<file path="src/rtl/mips_pkg.sv">
// Shared encodings for the multicycle MIPS control path: opcodes, mux selects,
// ALUOp codes, FSM state encoding and the packed bundle of control strobes.
package mips_pkg;

  localparam logic [5:0] OP_LW    = 6'b100011;
  localparam logic [5:0] OP_SW    = 6'b101011;
  localparam logic [5:0] OP_RTYPE = 6'b000000;
  localparam logic [5:0] OP_BEQ   = 6'b000100;
  localparam logic [5:0] OP_ADDI  = 6'b001000;
  localparam logic [5:0] OP_J     = 6'b000010;

  localparam logic [1:0] ALUOP_ADD   = 2'b00;
  localparam logic [1:0] ALUOP_SUB   = 2'b01;
  localparam logic [1:0] ALUOP_FUNCT = 2'b10;

  localparam logic [1:0] SRCB_RT      = 2'b00;
  localparam logic [1:0] SRCB_FOUR    = 2'b01;
  localparam logic [1:0] SRCB_IMM     = 2'b10;
  localparam logic [1:0] SRCB_IMM_SH2 = 2'b11;

  localparam logic [1:0] PCSRC_ALU    = 2'b00;
  localparam logic [1:0] PCSRC_ALUOUT = 2'b01;
  localparam logic [1:0] PCSRC_JUMP   = 2'b10;

  typedef enum logic [3:0] {
    S_FETCH   = 4'd0,
    S_DECODE  = 4'd1,
    S_MEMADR  = 4'd2,
    S_MEMRD   = 4'd3,
    S_MEMWB   = 4'd4,
    S_MEMWR   = 4'd5,
    S_RTYPEEX = 4'd6,
    S_RTYPEWB = 4'd7,
    S_BEQEX   = 4'd8,
    S_ADDIEX  = 4'd9,
    S_ADDIWB  = 4'd10,
    S_JEX     = 4'd11
  } state_t;

  typedef struct packed {
    logic       mem_req;
    logic       mem_write;
    logic       ir_write;
    logic       iord;
    logic       reg_dst;
    logic       mem_to_reg;
    logic       reg_write;
    logic       alu_src_a;
    logic [1:0] alu_src_b;
    logic [1:0] alu_op;
    logic [1:0] pc_src;
    logic       pc_write;
    logic       branch;
    logic       illegal_op;
  } ctrl_t;

endpackage

</file>
<file path="src/rtl/mips_mem_wait_ctr.sv">
// Saturating count of consecutive cycles a memory request has waited, plus a
// sticky timeout flag; 1-cycle registered, never stalls the FSM.
module mips_mem_wait_ctr #(
  parameter int MEM_WAIT_MAX = 15
) (
  input  logic clk,
  input  logic reset,
  input  logic mem_req,
  input  logic mem_ready,
  output logic mem_timeout
);

  localparam int CW = (MEM_WAIT_MAX < 1) ? 1 : $clog2(MEM_WAIT_MAX + 1);
  localparam logic [CW-1:0] MAX_CNT = CW'(MEM_WAIT_MAX);

  logic [CW-1:0] cnt_q, cnt_d;
  logic          timeout_q, timeout_d;
  logic          waiting;

  assign waiting = mem_req & ~mem_ready;

  // Any cycle that is not a stalled request (ready, or another state) clears.
  always_comb begin
    cnt_d     = '0;
    timeout_d = timeout_q;
    if (waiting) begin
      cnt_d = (cnt_q == MAX_CNT) ? cnt_q : cnt_q + 1'b1;
      if (cnt_d == MAX_CNT) begin
        timeout_d = 1'b1;
      end
    end
  end

  always_ff @(posedge clk or posedge reset) begin
    if (reset) begin
      cnt_q     <= '0;
      timeout_q <= 1'b0;
    end else begin
      cnt_q     <= cnt_d;
      timeout_q <= timeout_d;
    end
  end

  assign mem_timeout = timeout_q;

endmodule

</file>
<file path="src/rtl/mips_multicycle_control.sv">
// Main control FSM of the multicycle MIPS datapath; LW 5, SW/RTYPE/ADDI 4, BEQ/J 3
// cycles, plus one per cycle spent waiting for mem_ready in FETCH/MEMRD/MEMWR.
module mips_multicycle_control
  import mips_pkg::*;
#(
  parameter int MEM_WAIT_MAX = 15
) (
  input  logic       clk,
  input  logic       reset,
  input  logic [5:0] opcode,
  input  logic       mem_ready,
  input  logic       zero,
  output logic       mem_req,
  output logic       MemWrite,
  output logic       IRWrite,
  output logic       IorD,
  output logic       RegDst,
  output logic       MemtoReg,
  output logic       RegWrite,
  output logic       ALUSrcA,
  output logic [1:0] ALUSrcB,
  output logic [1:0] ALUOp,
  output logic [1:0] PCSrc,
  output logic       PCEn,
  output logic       illegal_op,
  output logic       mem_timeout
);

  state_t state_q, state_d;
  ctrl_t  ctrl;
  ctrl_t  ctrl_o;
  logic   timeout;

  always_ff @(posedge clk or posedge reset) begin
    if (reset) begin
      state_q <= S_FETCH;
    end else begin
      state_q <= state_d;
    end
  end

  always_comb begin
    state_d = state_q;
    ctrl    = '0;
    case (state_q)
      S_FETCH: begin
        ctrl.mem_req   = 1'b1;
        ctrl.iord      = 1'b0;
        ctrl.alu_src_a = 1'b0;
        ctrl.alu_src_b = SRCB_FOUR;
        ctrl.alu_op    = ALUOP_ADD;
        ctrl.pc_src    = PCSRC_ALU;
        if (mem_ready) begin
          ctrl.ir_write = 1'b1;
          ctrl.pc_write = 1'b1;
          state_d       = S_DECODE;
        end
      end
      // Branch target is computed speculatively here into ALUOut.
      S_DECODE: begin
        ctrl.alu_src_a = 1'b0;
        ctrl.alu_src_b = SRCB_IMM_SH2;
        ctrl.alu_op    = ALUOP_ADD;
        case (opcode)
          OP_LW, OP_SW: state_d = S_MEMADR;
          OP_RTYPE:     state_d = S_RTYPEEX;
          OP_BEQ:       state_d = S_BEQEX;
          OP_ADDI:      state_d = S_ADDIEX;
          OP_J:         state_d = S_JEX;
          default: begin
            ctrl.illegal_op = 1'b1;
            state_d         = S_FETCH;
          end
        endcase
      end
      S_MEMADR: begin
        ctrl.alu_src_a = 1'b1;
        ctrl.alu_src_b = SRCB_IMM;
        ctrl.alu_op    = ALUOP_ADD;
        state_d        = (opcode == OP_SW) ? S_MEMWR : S_MEMRD;
      end
      S_MEMRD: begin
        ctrl.mem_req = 1'b1;
        ctrl.iord    = 1'b1;
        if (mem_ready) begin
          state_d = S_MEMWB;
        end
      end
      S_MEMWB: begin
        ctrl.reg_dst    = 1'b0;
        ctrl.mem_to_reg = 1'b1;
        ctrl.reg_write  = 1'b1;
        state_d         = S_FETCH;
      end
      S_MEMWR: begin
        ctrl.mem_req = 1'b1;
        ctrl.iord    = 1'b1;
        if (mem_ready) begin
          ctrl.mem_write = 1'b1;
          state_d        = S_FETCH;
        end
      end
      S_RTYPEEX: begin
        ctrl.alu_src_a = 1'b1;
        ctrl.alu_src_b = SRCB_RT;
        ctrl.alu_op    = ALUOP_FUNCT;
        state_d        = S_RTYPEWB;
      end
      S_RTYPEWB: begin
        ctrl.reg_dst    = 1'b1;
        ctrl.mem_to_reg = 1'b0;
        ctrl.reg_write  = 1'b1;
        state_d         = S_FETCH;
      end
      S_BEQEX: begin
        ctrl.alu_src_a = 1'b1;
        ctrl.alu_src_b = SRCB_RT;
        ctrl.alu_op    = ALUOP_SUB;
        ctrl.pc_src    = PCSRC_ALUOUT;
        ctrl.branch    = 1'b1;
        state_d        = S_FETCH;
      end
      S_ADDIEX: begin
        ctrl.alu_src_a = 1'b1;
        ctrl.alu_src_b = SRCB_IMM;
        ctrl.alu_op    = ALUOP_ADD;
        state_d        = S_ADDIWB;
      end
      S_ADDIWB: begin
        ctrl.reg_dst    = 1'b0;
        ctrl.mem_to_reg = 1'b0;
        ctrl.reg_write  = 1'b1;
        state_d         = S_FETCH;
      end
      S_JEX: begin
        ctrl.pc_src   = PCSRC_JUMP;
        ctrl.pc_write = 1'b1;
        state_d       = S_FETCH;
      end
      default: begin
        state_d = S_FETCH;
      end
    endcase
  end

  // Outputs are killed combinationally so nothing leaks out while reset is high.
  always_comb begin
    ctrl_o = ctrl;
    if (reset) begin
      ctrl_o = '0;
    end
  end

  mips_mem_wait_ctr #(
    .MEM_WAIT_MAX(MEM_WAIT_MAX)
  ) u_wait_ctr (
    .clk        (clk),
    .reset      (reset),
    .mem_req    (ctrl_o.mem_req),
    .mem_ready  (mem_ready),
    .mem_timeout(timeout)
  );

  assign mem_req     = ctrl_o.mem_req;
  assign MemWrite    = ctrl_o.mem_write;
  assign IRWrite     = ctrl_o.ir_write;
  assign IorD        = ctrl_o.iord;
  assign RegDst      = ctrl_o.reg_dst;
  assign MemtoReg    = ctrl_o.mem_to_reg;
  assign RegWrite    = ctrl_o.reg_write;
  assign ALUSrcA     = ctrl_o.alu_src_a;
  assign ALUSrcB     = ctrl_o.alu_src_b;
  assign ALUOp       = ctrl_o.alu_op;
  assign PCSrc       = ctrl_o.pc_src;
  assign PCEn        = ctrl_o.pc_write | (ctrl_o.branch & zero);
  assign illegal_op  = ctrl_o.illegal_op;
  assign mem_timeout = timeout & ~reset;

endmodule

</file>
<file path="config.mk">
export PLATFORM = asap7
export DESIGN_NAME = mips_multicycle_control
export DESIGN_NICKNAME = d
export VERILOG_FILES = /design/src/rtl/mips_pkg.sv /design/src/rtl/mips_mem_wait_ctr.sv /design/src/rtl/mips_multicycle_control.sv
export SDC_FILE = /design/constraint.sdc
export NUM_CORES = 1
export LEC_CHECK = 0
export ABC_AREA = 1
export BUFFER_PORTS_ARGS = -buffer_cell BUFx2_ASAP7_75t_R
export CAP_MARGIN = 20
export CORE_UTILIZATION = 58
export CORNER = TC
export CTS_CLUSTER_DIAMETER = 40
export CTS_CLUSTER_SIZE = 14
export DETAILED_ROUTE_END_ITERATION = 10
export PLACE_DENSITY = 0.93
export SYNTH_ARGS = -nofsm -noshare
export SYNTH_HDL_FRONTEND = slang
export SYNTH_SLANG_ARGS = --single-unit
</file>
<file path="constraint.sdc">
# times in ps, capacitances in fF
create_clock -name clk -period 520 [get_ports clk]
set_clock_uncertainty 10 [all_clocks]
set_input_delay 26 -clock clk [delete_from_list [all_inputs] [get_ports clk]]
set_output_delay 26 -clock clk [all_outputs]
set_load 0.5 [all_outputs]
</file>
==> impl_metrics.py, run 1 <==
metrics = {
    "synth": {
        "synthAdderAreaFrac_pct": 0,
        "synth_compound_area_share_pct": 15.1,
        "ys_warn_count": 1,
        "synth_cell_types": 28,
        "syn_area_um2": 14.8,
        "ys_ff_latch": 9,
        "post_synth_xor_area_fraction_pct": 0,
        "syn_area_per_cell_um2": 0.119,
        "synthSimpleGateAreaFrac_pct": 51.4,
        "synthCells": 124,
        "synth.area.top_cells": "DFFASRHQNx1 23%, NOR2x1 10%, NAND2x1 7.7%",
        "synth_top_area_share_pct": 23.1,
        "yosysSeqAreaShare_pct": 23.1,
        "synth_comb_area_leader": "simple AND/OR/NAND/NOR gates",
        "yosys.area.top_type": "DFFASRHQNx1",
    },
    "global_route": {
        "grt_max_degree": 22,
        "grtUsageTotal_pct": 6.81,
        "first_global_vias": 1071,
        "grt_pass1_wl_um": 448,
        "grt-ovfl-total": 0,
    },
    "cells_and_area": {
        "multi_input_area_um2": 9.84,
        "fin_nets": 168,
        "fill_cells": 125,
        "stdcell_area_um2": 17.9,
        "regArea_um2": 3.41,
        "antennaDiodeCount": 0,
        "layout.cells.non_filler": 193,
        "area_delta_synth_final_pct": 21.3,
        "final_common_cell": "BUFx2",
        "layout-drive-gt1-share_pct": 35.0,
        "final_cell_mix": "29 x BUFx2, 17 x NOR2x1, 14 x INVx1, 13 x NAND2x1",
    },
    "detailed_routing": {
        "viasPerCell": 5.97,
        "num_vias": 1152,
        "post_drt_wl_per_cell_um": 1.35,
        "drt_iter0_drc": 22,
        "drt_wl_total_um": 260,
        "route.detailed.drc": 0,
        "ant_nets": 0,
        "drt_pass1_iterations": 2,
    },
    "floorplan": {
        "die_area_um2": 49.7,
        "initial_utilization_pct": 60.6,
        "rows": 18,
        "die_h_um": 7.05,
        "ioPinCount": 27,
        "die_w_um": 7.05,
        "coreArea_um2": 24.4,
    },
    "run": {
        "cap_viol_max_count": 0,
    },
    "placement": {
        "dp_slack_ps": 228,
        "dp_hpwl_um": 224,
        "port_buffers": 26,
        "place_congestion": 0.523,
        "placed_cells": 189,
        "place_area_um2": 17.5,
    },
    "critical_path": {
        "cp_slowest_cell": "DFFASRHQNx1",
        "critPathCaptureType": "primary output",
        "cp-start-kind": "flip-flop",
        "max_stage_delay_ps": 98,
        "crit_required_ps": 484,
        "crit_type": "reg2out",
        "worstPathMaxFanout": 9,
        "crit_arrival_ps": 304,
        "cp_cell_sequence": "NOR2x2 > NAND2x1 > INVx2 > AND3x1 > NAND2x1 > NOR2x2 > BUFx2",
    },
    "clocking": {
        "postCtsSetupBuffers": 0,
        "tritoncts": "done",
        "cts_buffer_depth": 2,
        "postCtsHoldBufs": 0,
        "clock-sinks": 9,
        "cts-root-buf": "BUFx2",
        "cts-htree-levels": 1,
        "clock_latency_ps": 40,
        "numCtsBuffers": 3,
        "clk_pin_slew_worst_paths_ps": 20,
        "post_cts_resized": 0,
    },
    "timing": {
        "final-hold-violation-count": 0,
        "rsz0062_at_grt": "no",
        "relSlewSlack_pct": 50.5,
        "final-setup-viol-count": 0,
        "max_clock_freq_ghz": 2.94,
        "min_period_over_period_pct": 65.3,
        "fin_setup_tns_ps": 0,
        "slew_violations": 0,
        "finalWorstPathRequiredPeriod_ps": 340,
        "fin_ws_ps": 180,
        "worstMarginPinSlew_ps": 158,
    },
    "status": {
        "status": "completed",
    },
    "pwr": {
        "powerDensity_nw_per_um2": 8260,
        "ir_worst_vdd_uv": 3670,
        "leakagePower_nw": 13.8,
    },
    "worst_hold_path": {
        "hp-class": "in2reg",
    },
}
[layout make-up]
cell class / count / share of cell area [%]
Tap cell: 36 / 5.85
Multi-Input combinational cell: 90 / 54.8
Clock buffer: 4 / 2.36
Sequential cell: 9 / 19.0
Timing Repair Buffer: 26 / 10.6
Tie cell: 9 / 2.19
Inverter: 19 / 5.20
[worst max-delay path, delay by kind of cell, from the launching register on]
kind,cells,cell delay (ps)
AND/OR/NAND/NOR,5,128
flip-flops,1,98
buffers and inverters,2,35
[logic make-up (layout without fill, tap and decap cells)]
kind of cell | after synthesis | after routing
compound gates | 19 | 19
buf+inv | 24 | 49
flops | 9 | 9
other cells | 1 | 9
simple gates | 71 | 71
[registers in the layout, summed over array words and instances (netlist names)]
| register | flops |
|---|---|
| state_q | 4 |
| u_wait_ctr.cnt_q | 4 |
| u_wait_ctr.mem_timeout | 1 |
[layer usage]
layer | routed length [um] | global-route usage, %
M7 | 0 | 0
M3 | 132 | 14.0
M4 | 26 | 2.42
M2 | 86 | 13.9
M5 | 14 | 2.99
M6 | 0 | 0
[per-stage QoR]
step / util (%) / hold WS, ps / power, mW
floorplan: - / 29.7 / 0.114
global placement: 71.8 / 46.4 / 0.125
detailed placement: 71.8 / 46.9 / 0.127
CTS: 73.5 / 2.35 / 0.149
global route: 73.5 / 0.802 / 0.155
finish: 73.5 / 1.56 / 0.148
[path summary, 6_finish.rpt]
check                           slack (ps)                   start  depth (start not counted)                endpoint
worst max register to register         243              state_q[0]                          6              state_q[2]
max in group asynchronous              434                   reset                          2     u_wait_ctr.cnt_q[0]
min in group asynchronous               25                   reset                          2     u_wait_ctr.cnt_q[2]
worst min-delay path                     2                   reset                          2     u_wait_ctr.cnt_q[3]
worst max-delay path                   180              state_q[0]                          7              illegal_op
worst min register to register          46  u_wait_ctr.mem_timeout                          1  u_wait_ctr.mem_timeout
[power breakdown]
| part | internal, mW | total [mW] | switching (mW) |
|---|---|---|---|
| clock | 0.0139 | 0.0216 | 0.00770 |
| sequential | 0.0209 | 0.0314 | 0.0105 |
| combinational | 0.0391 | 0.0953 | 0.0562 |
| total | 0.0739 | 0.148 | 0.0744 |
[Yosys cell counts]
master,n
AND2x2,5
AND2x4,2
AND3x1,8
AND3x2,1
AND4x1,3
AO21x1,2
AOI211x1,2
AOI21x1,7
BUFx2,1
BUFx3,1
BUFx5,1
BUFx6f,2
DFFASRHQNx1,9
INVx1,14
INVx2,3
INVx3,2
NAND2x1,13
NAND2x2,5
NAND3x1,5
NOR2x1,17
NOR2x2,4
NOR3x1,4
OA21x2,3
OAI21x1,5
OR3x1,2
OR4x1,1
OR5x1,1
TIEHIx1,1
Note: power is estimated with default switching activity, not from simulation.
==> run 2: changes to the inputs <==
--- a/config.mk
+++ b/config.mk
@@ -8,12 +8,12 @@
 export ABC_AREA = 1
 export BUFFER_PORTS_ARGS = -buffer_cell BUFx2_ASAP7_75t_R
 export CAP_MARGIN = 20
-export CORE_UTILIZATION = 58
+export CORE_UTILIZATION = 49
 export CORNER = TC
 export CTS_CLUSTER_DIAMETER = 40
 export CTS_CLUSTER_SIZE = 14
 export DETAILED_ROUTE_END_ITERATION = 10
-export PLACE_DENSITY = 0.93
+export PLACE_DENSITY = 0.84
 export SYNTH_ARGS = -nofsm -noshare
 export SYNTH_HDL_FRONTEND = slang
 export SYNTH_SLANG_ARGS = --single-unit
==> constraint.sdc (replaced) <==
# times in ps, capacitances in fF
create_clock -name clk -period 290 [get_ports clk]
set_clock_uncertainty 10 [all_clocks]
set_input_delay 14.5 -clock clk [delete_from_list [all_inputs] [get_ports clk]]
set_output_delay 14.5 -clock clk [all_outputs]
set_load 0.5 [all_outputs]
==> impl_metrics.py, run 2 (synthesis gave the netlist of run 1 again) <==
metrics = {
    "status": {
        "status": "completed",
    },
    "pwr": {
        "switchingPower_mw": 0.144,
        "powerDensity_nw_per_um2": 15300,
        "clockPowerShare_pct": 8.5,
        "leakagePower_nw": 16.1,
        "power_mw": 0.299,
        "ir_worst_vdd_uv": 10200,
        "p_seq_share_pct": 15.0,
        "power_frac_comb_pct": 76.5,
        "intPower_mw": 0.155,
        "p_sw_share_pct": 48.2,
    },
    "detailed_routing": {
        "ant_nets": 0,
        "num_vias": 1172,
        "wl_m4_um": 24,
        "drt_pass1_iterations": 2,
        "m2_length_um": 101,
        "drt_wl_total_um": 284,
        "post_drt_wl_per_cell_um": 1.33,
        "viasPerCell": 5.50,
        "route.m3.wl_um": 147,
        "route.detailed.drc": 0,
        "drt_iter0_drc": 14,
    },
    "critical_path": {
        "crit_arrival_ps": 262,
        "r2r-end": "state_q[2]",
        "crit_end": "ALUSrcA",
        "crit_required_ps": 266,
        "worstPathMaxFanout": 5,
        "rr_startpoint": "state_q[1]",
        "critPathLaunch": "state_q[2]",
        "regToRegSetupSlack_ps": 39,
        "crit_type": "reg2out",
        "r2r_cells": 7,
        "critPathCaptureType": "primary output",
        "cp-start-kind": "flip-flop",
    },
    "global_route": {
        "grt-ovfl-total": 0,
        "first_global_vias": 1126,
        "grtUsageTotal_pct": 6.39,
        "grt_pass1_wl_um": 474,
        "grt_max_degree": 18,
    },
    "placement": {
        "place_area_um2": 18.0,
        "dp_slack_ps": 19.9,
        "place_congestion": 0.468,
        "dp_hpwl_um": 243,
        "port_buffers": 26,
        "placed_cells": 197,
    },
    "clocking": {
        "cts-root-buf": "BUFx2",
        "cts_buffer_depth": 2,
        "tritoncts": "done",
        "cts-htree-levels": 1,
        "clock-sinks": 9,
        "clock_latency_ps": 38,
        "numCtsBuffers": 3,
        "clk_pin_slew_worst_paths_ps": 16,
    },
    "cells_and_area": {
        "layout.cells.non_filler": 213,
        "layout-drive-gt1-share_pct": 42.2,
        "antennaDiodeCount": 0,
        "area_delta_synth_final_pct": 31.7,
        "final_common_cell": "BUFx2",
        "fin_nets": 184,
        "stdcell_area_um2": 19.5,
        "final_cell_mix": "31 x BUFx2, 16 x NOR2x1, 14 x INVx1, 14 x BUFx3, 12 x NAND2x1",
    },
    "timing": {
        "fin_ws_ps": 3.23,
        "rsz0062_at_grt": "yes",
        "finalWorstPathRequiredPeriod_ps": 287,
        "final-hold-violation-count": 0,
        "fin_setup_tns_ps": 0,
        "min_period_over_period_pct": 98.9,
        "relSlewSlack_pct": 60.9,
        "final-setup-viol-count": 0,
        "max_clock_freq_ghz": 3.49,
        "slew_violations": 0,
        "worstMarginPinSlew_ps": 125,
    },
    "floorplan": {
        "die_area_um2": 56.2,
        "initial_utilization_pct": 50.2,
        "ioPinCount": 27,
        "die_h_um": 7.50,
        "die_w_um": 7.50,
        "coreArea_um2": 29.5,
        "rows": 20,
    },
    "worst_hold_path": {
        "hp-class": "in2reg",
    },
    "run": {
        "cap_viol_max_count": 0,
    },
}
run 2: what timing repair did:
item | CTS | global route
hold buffers | 1 | 0
resized for setup | 1 | 1
pin swaps | 1 | 3
hold endpoints to repair | 2 | 0
setup buffers | 5 | 6
endpoints found under the setup margin | 3 | 4
run 2: stage by stage:
step	util [%]	hold WS, ps
after floorplan	-	18.2
after global placement	61.1	34.9
after detailed placement	61.1	36.1
after CTS	64.2	0.382
after global routing	66.2	1.79
final	66.2	0.866
run 2: cell type report:
type                            instances  area [um2]
Clock buffer                            4       0.292
Fill cell                             167        9.96
Inverter                               19       0.933
Multi-Input combinational cell         90        9.96
Sequential cell                         9        3.41
Tap cell                               40        1.17
Tie cell                                9       0.394
Timing Repair Buffer                   42        3.34
run 2: critical path, cell delays in order, from the launching register on:
cell         delay [ps]
DFFASRHQNx1          76
INVx2                20
NAND2x1              23
NOR2x1               22
AOI21x1              21
AND3x1               30
NOR2x1               10
BUFx2                21
run 2: how the worst min path moves through the flow:
stage,slack (ps),end,from,depth (start not counted)
after floorplan,18,state_q[1],opcode[3],3
final,0.9,state_q[1],opcode[3],4
after global routing,2,state_q[1],opcode[3],4
after CTS,0.4,state_q[1],opcode[3],4
after detailed placement,36,u_wait_ctr.cnt_q[0],reset,2
after global placement,35,u_wait_ctr.cnt_q[0],reset,2
run 2: layer usage:
metal | track usage, % | vias up | part of all wire [%]
M6 | 0 | 0 | 0
M4 | 2.61 | 15 | 8.5
M3 | 13.8 | 61 | 52
M5 | 2.15 | 0 | 3.5
M2 | 12.4 | 609 | 36
M1 | - | 487 | -
M7 | 0 | - | 0
run 2: power groups by stage:
stage          Clock, mW  Combinational (mW)  Sequential [mW]
6_report          0.0255               0.228           0.0448
3_5_place_dp           0               0.185           0.0518
4_1_cts           0.0258               0.204           0.0448
3_3_place_gp           0               0.183           0.0511
5_1_grt           0.0276               0.238           0.0452
2_1_floorplan          0               0.156           0.0479
==> run 3: changes to the inputs <==
--- a/config.mk
+++ b/config.mk
@@ -8,12 +8,12 @@
 export ABC_AREA = 1
 export BUFFER_PORTS_ARGS = -buffer_cell BUFx2_ASAP7_75t_R
 export CAP_MARGIN = 20
-export CORE_UTILIZATION = 49
+export CORE_UTILIZATION = 54
 export CORNER = TC
 export CTS_CLUSTER_DIAMETER = 40
 export CTS_CLUSTER_SIZE = 14
 export DETAILED_ROUTE_END_ITERATION = 10
-export PLACE_DENSITY = 0.84
+export PLACE_DENSITY = 0.88
 export SYNTH_ARGS = -nofsm -noshare
 export SYNTH_HDL_FRONTEND = slang
 export SYNTH_SLANG_ARGS = --single-unit
==> constraint.sdc (replaced) <==
# times in ps, capacitances in fF
create_clock -name clk -period 280 [get_ports clk]
set_clock_uncertainty 10 [all_clocks]
set_input_delay 14 -clock clk [delete_from_list [all_inputs] [get_ports clk]]
set_output_delay 14 -clock clk [all_outputs]
set_load 0.5 [all_outputs]
==> impl_metrics.py, run 3 (synthesis gave the netlist of run 1 again) <==
metrics = {
    "cells_and_area": {
        "utilization_pct": 78.9,
        "final_cell_mix": "28 x BUFx2, 28 x BUFx3, 16 x NOR2x1, 14 x INVx1, 10 x NAND2x1",
        "fin_nets": 197,
        "antennaDiodeCount": 0,
        "stdcell_area_um2": 21.0,
        "layout-drive-gt1-share_pct": 47.8,
        "area_delta_synth_final_pct": 41.8,
    },
    "pwr": {
        "powerDensity_nw_per_um2": 16900,
        "power_frac_comb_pct": 78.8,
        "clockPowerShare_pct": 7.9,
        "switchingPower_mw": 0.165,
        "power_mw": 0.355,
        "intPower_mw": 0.190,
        "ir_worst_vdd_uv": 9650,
        "p_seq_share_pct": 13.3,
        "p_sw_share_pct": 46.5,
        "leakagePower_nw": 18.9,
    },
    "global_route": {
        "grt-busiest-layer": "M3",
        "grt_pass1_wl_um": 564,
        "grt_max_degree": 13,
        "grt-ovfl-total": 0,
        "globalRoutem3Util_pct": 18.6,
        "first_global_vias": 1270,
        "grt_util_m2_pct": 16.8,
        "grt_use_m4_pct": 2.68,
        "grtUsageTotal_pct": 8.54,
    },
    "floorplan": {
        "ioPinCount": 27,
        "coreArea_um2": 26.6,
        "die_area_um2": 52.3,
        "die_w_um": 7.23,
        "rows": 19,
        "die_h_um": 7.23,
        "initial_utilization_pct": 55.6,
    },
    "critical_path": {
        "cp-start-kind": "flip-flop",
        "r2r_cells": 8,
        "crit_required_ps": 256,
        "r2r-end": "state_q[2]",
        "critPathCaptureType": "primary output",
        "crit_arrival_ps": 265,
        "regToRegSetupSlack_ps": 10,
        "worstPathMaxFanout": 4,
        "rr_startpoint": "state_q[1]",
        "crit_type": "reg2out",
    },
    "clocking": {
        "numCtsBuffers": 3,
        "cts_buffer_depth": 2,
        "cts-root-buf": "BUFx2",
        "clock-sinks": 9,
        "clock_latency_ps": 39,
        "cts-htree-levels": 1,
        "clk_pin_slew_worst_paths_ps": 19,
        "tritoncts": "done",
    },
    "timing": {
        "finalWorstPathRequiredPeriod_ps": 289,
        "fin_ws_ps": -9.10,
        "slew_violations": 0,
        "worstMarginPinSlew_ps": 58.3,
        "fin_setup_tns_ps": -15.9,
        "final-hold-violation-count": 0,
        "min_period_over_period_pct": 103,
        "relSlewSlack_pct": 81.8,
        "final-setup-viol-count": 4,
        "max_clock_freq_ghz": 3.46,
        "rsz0062_at_grt": "yes",
    },
    "run": {
        "cap_viol_max_count": 0,
    },
    "worst_hold_path": {
        "min_path_cells": 3,
        "whs_endpoint": "u_wait_ctr.cnt_q[0]",
        "worstHoldStart": "reset",
        "hp-class": "in2reg",
    },
    "detailed_routing": {
        "drt_pass1_iterations": 2,
        "route.detailed.drc": 0,
        "viasPerCell": 5.82,
        "drt_wl_total_um": 337,
        "ant_nets": 0,
        "num_vias": 1303,
        "drt_iter0_drc": 34,
        "post_drt_wl_per_cell_um": 1.50,
    },
    "status": {
        "violations": "setup timing",
        "status": "finished, violations left",
    },
    "placement": {
        "port_buffers": 26,
        "place_congestion": 0.485,
        "dp_hpwl_um": 246,
        "place_area_um2": 18.0,
    },
}
run 3: worst max path at each step:
| stage | startpoint | end | slack (ps) | cells past startpoint |
|---|---|---|---|---|
| 3_5_place_dp | state_q[3] | ALUSrcA | 15 | 6 |
| 2_1_floorplan | state_q[1] | state_q[2] | 35 | 7 |
| 6_report | state_q[1] | ALUSrcA | -9 | 7 |
| 4_1_cts | state_q[2] | PCEn | -7 | 7 |
| 3_3_place_gp | state_q[1] | state_q[2] | 18 | 7 |
| 5_1_grt | state_q[1] | ALUSrcA | -18 | 7 |
run 3: layout make-up:
type / count / area (um2)
Fill cell: 133 / 5.61
Sequential cell: 9 / 3.41
Timing Repair Buffer: 55 / 4.64
Inverter: 19 / 0.933
Clock buffer: 4 / 0.292
Multi-Input combinational cell: 90 / 10.2
Tap cell: 38 / 1.11
Tie cell: 9 / 0.394
run 3: worst max-delay path: stages, from the launching register on:
cell         delay (ps)
DFFASRHQNx1          81
INVx3                24
NOR2x2               21
BUFx6f               23
AOI21x1              14
AND3x1               29
NOR2x1               12
BUFx3                21
run 3: repair_timing:
item / in CTS / in global routing
setup buffers: 13 / 8
setup endpoints to repair: 5 / 5
hold buffers: 2 / 1
endpoints found under the hold margin: 3 / 1
gates resized for setup: 6 / 4
pin swaps: 9 / 10
run 3: power by group through the flow:
stage / combinational, mW / clock [mW] / sequential, mW
3_3_place_gp: 0.193 / 0 / 0.0513
2_1_floorplan: 0.162 / 0 / 0.0496
6_report: 0.279 / 0.0281 / 0.0471
5_1_grt: 0.290 / 0.0301 / 0.0477
3_5_place_dp: 0.196 / 0 / 0.0516
4_1_cts: 0.247 / 0.0283 / 0.0473
run 3: layer usage:
| metal | vias up | part of all wire (%) | wire [um] |
|---|---|---|---|
| M7 | - | 0 | 0 |
| M6 | 0 | 0 | 0 |
| M5 | 0 | 5.0 | 17 |
| M4 | 18 | 12 | 39 |
| M3 | 100 | 53 | 180 |
| M2 | 673 | 30 | 100 |
| M1 | 512 | - | - |
run 3: through the flow:
step	setup WS (ps)	hold slack [ps]	instances
CTS	-7.22	0.336	215
global placement	18.3	34.8	196
global route	-17.8	7.99	224
detailed placement	14.6	35.2	196
floorplan	35.2	17.7	132
finish	-9.10	8.35	224
